<file path="config.mk">
export PLATFORM = ihp-sg13g2
export DESIGN_NAME = branch_predictor
export DESIGN_NICKNAME = d
export VERILOG_FILES = /design/src/rtl/bpu_pkg.sv /design/src/rtl/sat_counter_array.sv /design/src/rtl/branch_predictor.sv
export SDC_FILE = /design/constraint.sdc
export NUM_CORES = 1
export LEC_CHECK = 0
export ABC_AREA = 0
export ABC_CLOCK_PERIOD_IN_PS = 3400
export BUFFER_PORTS_ARGS = -buffer_cell sg13g2_buf_2
export CORE_UTILIZATION = 55
export CTS_CLUSTER_DIAMETER = 80
export DETAILED_ROUTE_END_ITERATION = 12
export PLACE_DENSITY = 0.75
export SLEW_MARGIN = 20
export SYNTH_ARGS = -nofsm -noshare
export SYNTH_HDL_FRONTEND = slang
export SYNTH_SLANG_ARGS = --single-unit
</file>
<file path="constraint.sdc">
create_clock -name clk -period 3.4 [get_ports clk]
set_clock_uncertainty 0.2 [all_clocks]
set_input_delay 0.17 -clock clk [delete_from_list [all_inputs] [get_ports clk]]
set_output_delay 0.17 -clock clk [all_outputs]
set_load 0.05 [all_outputs]
</file>
<file path="src/rtl/bpu_pkg.sv">
// Shared types and helpers for the fetch-side branch prediction unit.
// Optional feature macro: BPU_GSHARE_EN (see branch_predictor.sv).
package bpu_pkg;

    localparam int DEF_PHT_IDX_W = 5;
    localparam int DEF_BTB_IDX_W = 4;

    // 2-bit saturating direction counter
    typedef enum logic [1:0] {
        SNT = 2'b00,
        WNT = 2'b01,
        WT  = 2'b10,
        ST  = 2'b11
    } ctr_t;

    // Tag is kept 32 bits wide (upper PC bits shifted down, zero-extended)
    // so the struct does not depend on the BTB index width.
    typedef struct packed {
        logic        valid;
        logic [31:0] tag;
        logic [31:0] target;
    } btb_entry_t;

    // Move a counter one step toward the observed outcome, clamping at the ends.
    function automatic ctr_t sat_update(input ctr_t ctr, input logic taken);
        ctr_t next_ctr;
        case (ctr)
            SNT:     next_ctr = taken ? WNT : SNT;
            WNT:     next_ctr = taken ? WT  : SNT;
            WT:      next_ctr = taken ? ST  : WNT;
            ST:      next_ctr = taken ? ST  : WT;
            default: next_ctr = WNT;
        endcase
        return next_ctr;
    endfunction

endpackage

</file>
<file path="src/rtl/sat_counter_array.sv">
// Pattern history table: array of 2-bit saturating counters with one
// combinational read port and one trained write port.
module sat_counter_array
    import bpu_pkg::*;
#(
    parameter int IDX_W = DEF_PHT_IDX_W
) (
    input  logic             clk,
    input  logic             rst,
    input  logic             d_rst,
    input  logic [IDX_W-1:0] rd_idx,
    output ctr_t             rd_ctr,
    input  logic             wr_en,
    input  logic [IDX_W-1:0] wr_idx,
    input  logic             wr_taken
);

    localparam int DEPTH = 1 << IDX_W;

    ctr_t ctr_r [DEPTH];

    // Counter storage: clear to weakly not-taken, otherwise train on resolution
    always_ff @(posedge clk or posedge rst) begin
        if (rst) begin
            for (int i = 0; i < DEPTH; i++) begin
                ctr_r[i] <= WNT;
            end
        end else if (!d_rst) begin
            for (int i = 0; i < DEPTH; i++) begin
                ctr_r[i] <= WNT;
            end
        end else if (wr_en) begin
            ctr_r[wr_idx] <= sat_update(ctr_r[wr_idx], wr_taken);
        end
    end

    // Read returns the pre-update value; a same-cycle write shows up next cycle.
    assign rd_ctr = ctr_r[rd_idx];

endmodule

</file>
<file path="src/rtl/branch_predictor.sv">
// Fetch-side branch predictor: 2-bit counter PHT plus direct-mapped BTB,
// zero-cycle lookup on F_PC, non-speculative training from EX.
// Optional feature macro: BPU_GSHARE_EN -- when defined the PHT index is
// PC bits XOR a global history register; otherwise plain bimodal indexing.
module branch_predictor
    import bpu_pkg::*;
#(
    parameter int PHT_IDX_W = DEF_PHT_IDX_W,
    parameter int BTB_IDX_W = DEF_BTB_IDX_W
) (
    input  logic                 clk,
    input  logic                 rst,
    input  logic                 d_rst,
    input  logic [31:0]          F_PC,
    output logic                 F_pred_taken,
    output logic [PHT_IDX_W-1:0] F_pht_idx,
    output logic                 F_btb_hit,
    output logic [31:0]          F_btb_target,
    output logic [31:0]          F_pred_pc,
    input  logic                 E_br_valid,
    input  logic                 E_is_cond,
    input  logic                 E_taken,
    input  logic [31:0]          E_PC,
    input  logic [31:0]          E_target,
    input  logic [PHT_IDX_W-1:0] E_pht_idx
);

    localparam int BTB_DEPTH = 1 << BTB_IDX_W;
    localparam int TAG_LSB   = BTB_IDX_W + 2;

    btb_entry_t           btb_r [BTB_DEPTH];
    btb_entry_t           lookup_entry_s;
    logic [BTB_IDX_W-1:0] f_btb_idx_s;
    logic [BTB_IDX_W-1:0] e_btb_idx_s;
    logic [31:0]          f_tag_s;
    logic [31:0]          e_tag_s;
    logic [PHT_IDX_W-1:0] pht_idx_s;
    ctr_t                 lookup_ctr_s;
    logic                 pht_wr_en_s;

    assign f_btb_idx_s = F_PC[BTB_IDX_W+1:2];
    assign e_btb_idx_s = E_PC[BTB_IDX_W+1:2];
    assign f_tag_s     = F_PC >> TAG_LSB;
    assign e_tag_s     = E_PC >> TAG_LSB;
    assign pht_wr_en_s = E_br_valid & E_is_cond;

`ifdef BPU_GSHARE_EN
    logic [PHT_IDX_W-1:0] ghr_r;

    // Global history: shift in each resolved conditional outcome
    always_ff @(posedge clk or posedge rst) begin
        if (rst) begin
            ghr_r <= {PHT_IDX_W{1'b0}};
        end else if (!d_rst) begin
            ghr_r <= {PHT_IDX_W{1'b0}};
        end else if (pht_wr_en_s) begin
            ghr_r <= {ghr_r[PHT_IDX_W-2:0], E_taken};
        end
    end

    assign pht_idx_s = F_PC[PHT_IDX_W+1:2] ^ ghr_r;
`else
    assign pht_idx_s = F_PC[PHT_IDX_W+1:2];
`endif

    assign F_pht_idx = pht_idx_s;

    sat_counter_array #(
        .IDX_W (PHT_IDX_W)
    ) u_pht (
        .clk      (clk),
        .rst      (rst),
        .d_rst    (d_rst),
        .rd_idx   (pht_idx_s),
        .rd_ctr   (lookup_ctr_s),
        .wr_en    (pht_wr_en_s),
        .wr_idx   (E_pht_idx),
        .wr_taken (E_taken)
    );

    // BTB: only valid bits are cleared; any taken transfer installs/overwrites
    always_ff @(posedge clk or posedge rst) begin
        if (rst) begin
            for (int i = 0; i < BTB_DEPTH; i++) begin
                btb_r[i].valid <= 1'b0;
            end
        end else if (!d_rst) begin
            for (int i = 0; i < BTB_DEPTH; i++) begin
                btb_r[i].valid <= 1'b0;
            end
        end else if (E_br_valid && E_taken) begin
            btb_r[e_btb_idx_s] <= '{valid: 1'b1, tag: e_tag_s, target: E_target};
        end
    end

    // Combinational lookup: BTB hit, stored target and next-PC selection
    always_comb begin
        lookup_entry_s = btb_r[f_btb_idx_s];
        F_btb_hit      = lookup_entry_s.valid && (lookup_entry_s.tag == f_tag_s);
        if (F_btb_hit) begin
            F_btb_target = lookup_entry_s.target;
        end else begin
            F_btb_target = 32'd0;
        end
        F_pred_taken = F_btb_hit && ((lookup_ctr_s == WT) || (lookup_ctr_s == ST));
        if (F_pred_taken) begin
            F_pred_pc = F_btb_target;
        end else begin
            F_pred_pc = F_PC + 32'd4;
        end
    end

endmodule

</file>
<file path="ihp-sg13g2_excerpts/config.mk">
# From ihp-sg13g2/config.mk (excerpt)
# A value set with ?= is a default, which the design's own settings replace.
export DONT_USE_CELLS += \
sg13g2_lgcp_1 \
sg13g2_sighold \
sg13g2_slgcp_1 \
sg13g2_dfrbp_2
export CORE_MARGIN ?= 17.5
export PLACE_DENSITY ?= 0.65
export MIN_ROUTING_LAYER    ?= Metal2
export MAX_ROUTING_LAYER    ?= Metal5
</file>
<file path="ihp-sg13g2_excerpts/tech.lef">
# From ihp-sg13g2/lef/sg13g2_tech.lef (excerpt)
LAYER Metal2
  TYPE ROUTING ;
  DIRECTION VERTICAL ;
  PITCH 0.48 ;
  WIDTH 0.20 ;
END Metal2
LAYER Metal3
  TYPE ROUTING ;
  DIRECTION HORIZONTAL ;
  PITCH 0.42 ;
  WIDTH 0.20 ;
END Metal3
LAYER Metal4
  TYPE ROUTING ;
  DIRECTION VERTICAL ;
  PITCH 0.48 ;
  WIDTH 0.20 ;
END Metal4
LAYER Metal5
  TYPE ROUTING ;
  DIRECTION HORIZONTAL ;
  PITCH 0.42 ;
  WIDTH 0.20 ;
END Metal5
# From ihp-sg13g2/lef/sg13g2_stdcell.lef (excerpt)
SITE CoreSite
  CLASS CORE ;
  SIZE 0.48 BY 3.78 ;
END CoreSite
</file>
<file path="ihp-sg13g2_excerpts/setRC.tcl">
# From ihp-sg13g2/setRC.tcl (excerpt)
# Resistance in kohm and capacitance in pF, per um of wire. Final timing uses extracted values instead.
set_layer_rc -layer Metal2 -resistance 2.53519E-03 -capacitance 1.69121E-04
set_layer_rc -layer Metal3 -resistance 1.54329E-03 -capacitance 1.82832E-04
set_layer_rc -layer Metal4 -resistance 6.31424E-04 -capacitance 1.66454E-04
set_layer_rc -layer Metal5 -resistance 6.84051E-04 -capacitance 8.57431E-05
set_wire_rc -signal -resistance 2.07259E-03 -capacitance 1.73072E-04
set_wire_rc -clock -resistance 2.48603E-03 -capacitance 1.44812E-04
</file>
<file path="ihp-sg13g2_excerpts/cells.lib">
/* Excerpt of the cell library that the flow read, with its values unchanged. It holds, for a
   selection of cell families, the type with the most instances after synthesis. Some cells of the
   worst setup path after synthesis are included. Some of that path's arcs have their delay table,
   with only the index points near the path's slews and loads. Where several tables fit an arc's
   edges, the slowest sets its delay; tables that set no delay on this path are left out. Further
   tables are examples, with their first few index points only. Everything else is left out. */
/* ihp-sg13g2/lib/sg13g2_stdcell_typ_1p20V_25C.lib */
library (sg13g2_stdcell_typ_1p20V_25C) {
  delay_model : table_lookup;
  capacitive_load_unit (1,pf);
  leakage_power_unit : "1pW";
  time_unit : "1ns";
  voltage_unit : "1V";
  input_threshold_pct_fall : 50;
  input_threshold_pct_rise : 50;
  nom_temperature : 25;
  nom_voltage : 1.2;
  output_threshold_pct_fall : 50;
  output_threshold_pct_rise : 50;
  slew_lower_threshold_pct_fall : 20;
  slew_lower_threshold_pct_rise : 20;
  slew_upper_threshold_pct_fall : 80;
  slew_upper_threshold_pct_rise : 80;
  operating_conditions (sg13g2_stdcell_typ_1p20V_25C) {
    process : 1;
    temperature : 25;
    voltage : 1.2;
  }
  power_lut_template (POWER_7x7ds1) {
    variable_1 : input_transition_time;
    variable_2 : total_output_net_capacitance;
  }
  lu_table_template (TIMING_DELAY_7x7ds1) {
    variable_1 : input_net_transition;
    variable_2 : total_output_net_capacitance;
  }
  power_lut_template (passive_POWER_7x1ds1) {
    variable_1 : input_transition_time;
  }
  cell (sg13g2_buf_1) {
    area : 7.2576;
    cell_leakage_power : 110.317;
    pin (X) {
      direction : "output";
      function : "A";
      max_capacitance : 0.3;
      timing () {
        related_pin : "A";
        timing_sense : positive_unate;
        timing_type : combinational;
        cell_fall (TIMING_DELAY_7x7ds1) {
          index_1 ("0.0186, 0.0966");
          index_2 ("0.001, 0.0234");
          values ( \
            "0.0526983, 0.107891", \
            "0.0854813, 0.142136" \
          );
        }
      }
    }
    pin (A) {
      direction : "input";
      capacitance : 0.00226339;
    }
  }
  cell (sg13g2_dfrbpq_1) {
    area : 48.9888;
    cell_leakage_power : 510.516;
    pin (Q) {
      direction : "output";
      function : "IQ";
      max_capacitance : 0.3;
    }
    pin (CLK) {
      direction : "input";
      capacitance : 0.00276968;
      internal_power () {
        rise_power (passive_POWER_7x1ds1) {
          index_1 ("0.0186, 0.0966");
          values ( \
            "0.0110468, 0.0106605" \
          );
        }
      }
    }
    pin (D) {
      direction : "input";
      capacitance : 0.00141962;
    }
    pin (RESET_B) {
      direction : "input";
      capacitance : 0.00508666;
    }
    ff (IQ,IQN) {
      clear : "RESET_B'";
      clocked_on : "CLK";
      next_state : "D";
    }
  }
  cell (sg13g2_inv_1) {
    area : 5.4432;
    pin (Y) {
      direction : "output";
      function : "!(A)";
      max_capacitance : 0.3;
      timing () {
        related_pin : "A";
        timing_sense : negative_unate;
        timing_type : combinational;
        cell_rise (TIMING_DELAY_7x7ds1) {
          index_1 ("0.0186, 0.0966, 0.174");
          index_2 ("0.18, 0.3");
          values ( \
            "0.518173, 0.849492", \
            "0.563548, 0.894211", \
            "0.604919, 0.93662" \
          );
        }
      }
    }
    pin (A) {
      direction : "input";
      capacitance : 0.00286745;
    }
  }
  cell (sg13g2_mux2_1) {
    area : 18.144;
    cell_leakage_power : 246.339;
    pin (X) {
      direction : "output";
      function : "(!S*A0)+(S*A1)";
      max_capacitance : 0.3;
      timing () {
        related_pin : "S";
        timing_sense : negative_unate;
        timing_type : combinational;
        when : "(A0 * !A1)";
        cell_fall (TIMING_DELAY_7x7ds1) {
          index_1 ("0.0966, 0.174, 0.3294");
          index_2 ("0.001, 0.0234");
          values ( \
            "0.171992, 0.237997", \
            "0.193266, 0.259153", \
            "0.223782, 0.289763" \
          );
        }
      }
      internal_power () {
        related_pin : "S";
        rise_power (POWER_7x7ds1) {
          index_1 ("0.0186, 0.0966, 0.174");
          index_2 ("0.001, 0.0234");
          values ( \
            "0.00907677, 0.00945737", \
            "0.00898543, 0.00934673", \
            "0.00895423, 0.00924473" \
          );
        }
      }
    }
    pin (A0) {
      direction : "input";
      capacitance : 0.00278055;
    }
    pin (A1) {
      direction : "input";
      capacitance : 0.00288461;
    }
    pin (S) {
      direction : "input";
      capacitance : 0.00505031;
    }
  }
  cell (sg13g2_nor2_1) {
    area : 7.2576;
    pin (Y) {
      direction : "output";
      function : "!(A+B)";
      max_capacitance : 0.3;
      timing () {
        related_pin : "B";
        timing_sense : negative_unate;
        timing_type : combinational;
        cell_rise (TIMING_DELAY_7x7ds1) {
          index_1 ("0.174, 0.3294, 0.6408");
          index_2 ("0.001, 0.0234");
          values ( \
            "0.0706742, 0.236449", \
            "0.0875366, 0.294866", \
            "0.110238, 0.382659" \
          );
        }
      }
    }
    pin (A) {
      direction : "input";
      capacitance : 0.00304068;
    }
    pin (B) {
      direction : "input";
      capacitance : 0.00291906;
    }
  }
}
</file>
Cells and area after synthesis, for the excerpt's cell types --
Cells by type:
- mux2_1 | number 1127, area of all instances 20448.3 sq um
- dfrbpq_1 | number 1008, area of all instances 49380.7 sq um
- buf_1 | number 299, area of all instances 2170.0 sq um
- nor2_1 | number 112, area of all instances 812.9 sq um
- inv_1 | number 29, area of all instances 157.9 sq um
- types not in the excerpt (31) | number 841, area of all instances 16236.6 sq um
- all cells | number 3416, area of all instances 89206.4 sq um

Cell delays on the worst setup path before layout --
No wires, ideal clock.
Start of the path: path type input -> register, arrival at the input port 0.1700 ns
Arc by arc:
- buf_1 | timing arc A->X, edges fall->fall, input transition 0.0000 ns, output load 0.0112 pF, arc delay 0.0697 ns, arrival at the output 0.2397 ns
- inv_1 | timing arc A->Y, edges fall->rise, input transition 0.0436 ns, output load 0.4109 pF, arc delay 1.1697 ns, arrival at the output 1.4095 ns
- nand2b_1 | timing arc B->Y, edges rise->fall, input transition 1.6566 ns, output load 0.0114 pF, arc delay 0.3225 ns, arrival at the output 1.7320 ns
- nor2_1 | timing arc B->Y, edges fall->rise, input transition 0.2616 ns, output load 0.0023 pF, arc delay 0.0911 ns, arrival at the output 1.8231 ns
- buf_1 | timing arc A->X, edges rise->rise, input transition 0.0777 ns, output load 0.0092 pF, arc delay 0.0990 ns, arrival at the output 1.9221 ns
- buf_1 | timing arc A->X, edges rise->rise, input transition 0.0490 ns, output load 0.0461 pF, arc delay 0.1919 ns, arrival at the output 2.1140 ns
- buf_2 | timing arc A->X, edges rise->rise, input transition 0.1953 ns, output load 0.0510 pF, arc delay 0.2016 ns, arrival at the output 2.3156 ns
- mux2_1 | timing arc S->X, edges rise->fall, input transition 0.1142 ns, output load 0.0014 pF, arc delay 0.1781 ns, arrival at the output 2.4937 ns
At the end point: arrival 2.4937 ns, required time 3.0780 ns, setup slack 0.5842 ns

==> results.sh <==
export IMPL_firstDrtPassIters=5
export IMPL_fanout_violations=1
export IMPL_antenna_found_initial=1
export IMPL_critPathLaunch="F_PC[2]"
export IMPL_ys_seq_elements=1008
export IMPL_yosysWarningCount=17
export IMPL_wl_per_cell_um=36.1
export IMPL_vias=29900
export IMPL_final_cell_count_no_fill=4856
export IMPL_max_freq_mhz=308
export IMPL_drv_slew=0
export IMPL_wl_um=175000
export IMPL_finalSetupViolCount=0
export IMPL_dieWidth_um=438
export IMPL_synth_area_leader_cell="dfrbpq_1"
export IMPL_worst_pin_slew_ps=769
export IMPL_synth_area_top_cells="dfrbpq_1 (55%), mux2_1 (23%), mux4_1 (11%)"
export IMPL_ir_drop_mv=6.35
export IMPL_drc=0
export IMPL_fillers=6922
export IMPL_hp_class="flip-flop to flip-flop"
export IMPL_status="complete, but fails checks"
export IMPL_r2r_slack_ps=1290
export IMPL_overflow=0
export IMPL_synth_common_cells="mux2_1 (1127), dfrbpq_1 (1008), buf_1 (299)"
export IMPL_portBuffers=175
export IMPL_synth_most_common_cell="mux2_1"
export IMPL_path_class="input pin to output port"
export IMPL_worstSetupEndpointType="output port"
export IMPL_synth_cells=3416
export IMPL_drt_initial_drc_count=1407
export IMPL_cts_buffers=177
export IMPL_worst_setup_path_start_kind="input pin"
export IMPL_clockBufferDepth=4
export IMPL_netlist_area_leader_share_pct=55.4
export IMPL_crit_path_end="F_pred_pc[2]"
export IMPL_seq_area_frac_synth_pct=55.4
export IMPL_wl_metal2_um=89100
export IMPL_htree_levels=5
export IMPL_total_leakage_power_uw=4.18
export IMPL_cts_root_buffer="buf_16"
export IMPL_grt_pass1_vias=32800
export IMPL_antenna_cells=0
export IMPL_cp_data_arrival_time_ps=2870
export IMPL_drv_cap=0
export IMPL_finalPower_uw=31200
export IMPL_placed_cells=4595
export IMPL_hold_ws_ps=82.1
export IMPL_initial_core_util_pct=55.3
export IMPL_grt_pass1_wl_um=259000
export IMPL_worstSkewPairLatency_ps=410
export IMPL_ant_nets=0
export IMPL_io_pins=178
export IMPL_final_hold_violation_count=0
export IMPL_cp_num_buf_inv=7
export IMPL_metal4_length_um=4230
export IMPL_core_sq_um=161000
export IMPL_worstPathCellList="buf_2, buf_4, buf_4, buf_1, mux4_1, xnor2_1, a21oi_1, nand3_1, nor3_1, and4_1, buf_2, buf_1, mux2_1, buf_2"
export IMPL_powerDensity_nw_per_um2=291
export IMPL_drive_gt1_share_pct=9.31
export IMPL_row_count=106
export IMPL_place_congestion=0.517
export IMPL_cts_tree="done"
export IMPL_ff2ff_path_depth=11
export IMPL_finalNetCount=4959
export IMPL_groute_usage_overall_pct=11.8
export IMPL_yosysUniqueCellTypes=36
export IMPL_dp_hpwl_um=132000
export IMPL_dieArea_sq_um=192000
export IMPL_clkTransAtPathRegs_ps=20
export IMPL_critPathMostFrequentCell="buf_2"
export IMPL_cts_sinks=1008
export IMPL_violations="max-fanout violations"
export IMPL_cpLargestDelayFamily="buffers and inverters"
export IMPL_rsz0062_at_grt="false"
export IMPL_relSlewSlack_pct=69.3
export IMPL_synth_flop_cell="dfrbpq_1"
export IMPL_wl_metal3_um=82000
export IMPL_synth_area_per_cell_sq_um=26.1
export IMPL_r2r_start="u_pht.ctr_r[9]"
export IMPL_synth_cell_area_sq_um=89200
export IMPL_cp_max_fo=8
export IMPL_min_period_ps=3240
export IMPL_slowest_delay_ps=370
export IMPL_period_share_pct=95.4
export IMPL_dieHeight_um=438
export IMPL_syn_to_final_growth_pct=20.1
export IMPL_grt_max_degree=17
export IMPL_path_depth=14
export IMPL_r2r_end="u_pht.ctr_r[55]"
export IMPL_cpMaxStageDelayCell="mux4_1"
export IMPL_finalSetupTns_ps=0
export IMPL_n_tap_cell=0
export IMPL_via_per_inst=6.16
export IMPL_critPathRequiredTime_ps=3030
==> cell families (layout without fill, tap and decap cells) <==
family                    count (synthesis)  count (layout)  synth area share, %
buffers and inverters                   440             953                 4.33
other                                     1             928              0.00814
muxes                                  1391            1391                 34.2
DFF                                    1008            1008                 55.4
xor gates and xnor gates                 44              44                0.716
and+or+nand+nor                         418             418                 4.15
AOI/OAI and AO/OA                       114             114                 1.24
==> cell type report <==
type | count | area, sq um | area share (%)
tie cells | 928 | 6740 | 6.28
repair buffers | 740 | 6810 | 6.36
flip-flops and latches | 1008 | 49400 | 46.1
clock inverters | 4 | 27.2 | 0.0254
multi-input cells | 1967 | 36000 | 33.5
inverters | 30 | 165 | 0.154
clock buffers | 179 | 8100 | 7.56
==> through the flow <==
stage               utilization, %  setup slack, ps  instance area [sq um]
floorplan                        -              584                  95900
global placement              60.7              190                  97800
detailed placement            60.7              153                  97800
CTS                           66.5              152                 107000
global route                  66.5             8.95                 107000
finish                        66.5              156                 107000
==> how the worst min path moves through the flow <==
stage | start | to | slack, ps | depth (start not counted)
detailed placement | btb_r[649] | btb_r[649] | 80 | 2
global route | E_target[12] | btb_r[337] | 20 | 3
finish | btb_r[649] | btb_r[649] | 80 | 2
floorplan | btb_r[194] | btb_r[194] | 60 | 2
global placement | btb_r[714] | btb_r[714] | 70 | 2
CTS | E_target[5] | btb_r[980] | 20 | 3
==> layer usage <==
metal / track usage [%] / vias up / part of all wire [%]
Metal1: - / 15400 / -
Metal2: 27.0 / 14000 / 51
Metal3: 20.1 / 516 / 47
Metal4: 0.389 / 14 / 2.4
Metal5: 0 / - / 0.070
==> worst register-to-register path: stages, from the launching register on <==
cell	delay, ps
dfrbpq_1	200
mux4_1	230
nand3_1	60
nand4_1	110
nor4_1	220
nor2b_1	170
o21ai_1	70
and2_1	120
buf_1	150
buf_1	170
buf_1	150
mux2_1	130
==> report_power, final <==
group,total (uW),internal (uW),switching [uW]
logic,2190,1240,955
registers,17700,17400,339
clock network,11300,7640,3700
total,31200,26200,4990
==> state kept, by name, indices dropped and copies added (netlist names) <==
| name | cells |
|---|---|
| btb_r | 944 |
| u_pht.ctr_r | 64 |
==> what timing repair did <==
| item | CTS | global route |
|---|---|---|
| endpoints found under the hold margin | 673 | 0 |
| setup endpoints to repair | 0 | 15 |
| hold buffers | 78 | 0 |
| setup buffers | 0 | 0 |
| resized for setup | 0 | 1 |
==> layout by cell type (no fill, tap or decap), types with 38 or more instances in the layout <==
master,Yosys,layout
mux4_1,264,264
nand2_1,55,55
nor2b_1,47,47
nor3_1,47,47
and2_1,39,39
dlygate4sd3_1,0,78
buf_2,62,235
nor2_1,112,112
o21ai_1,76,76
xnor2_1,38,38
buf_16,1,178
tiehi,1,928
mux2_1,1127,1127
dfrbpq_1,1008,1008
buf_1,299,397
(Power assumes the default switching activity.)
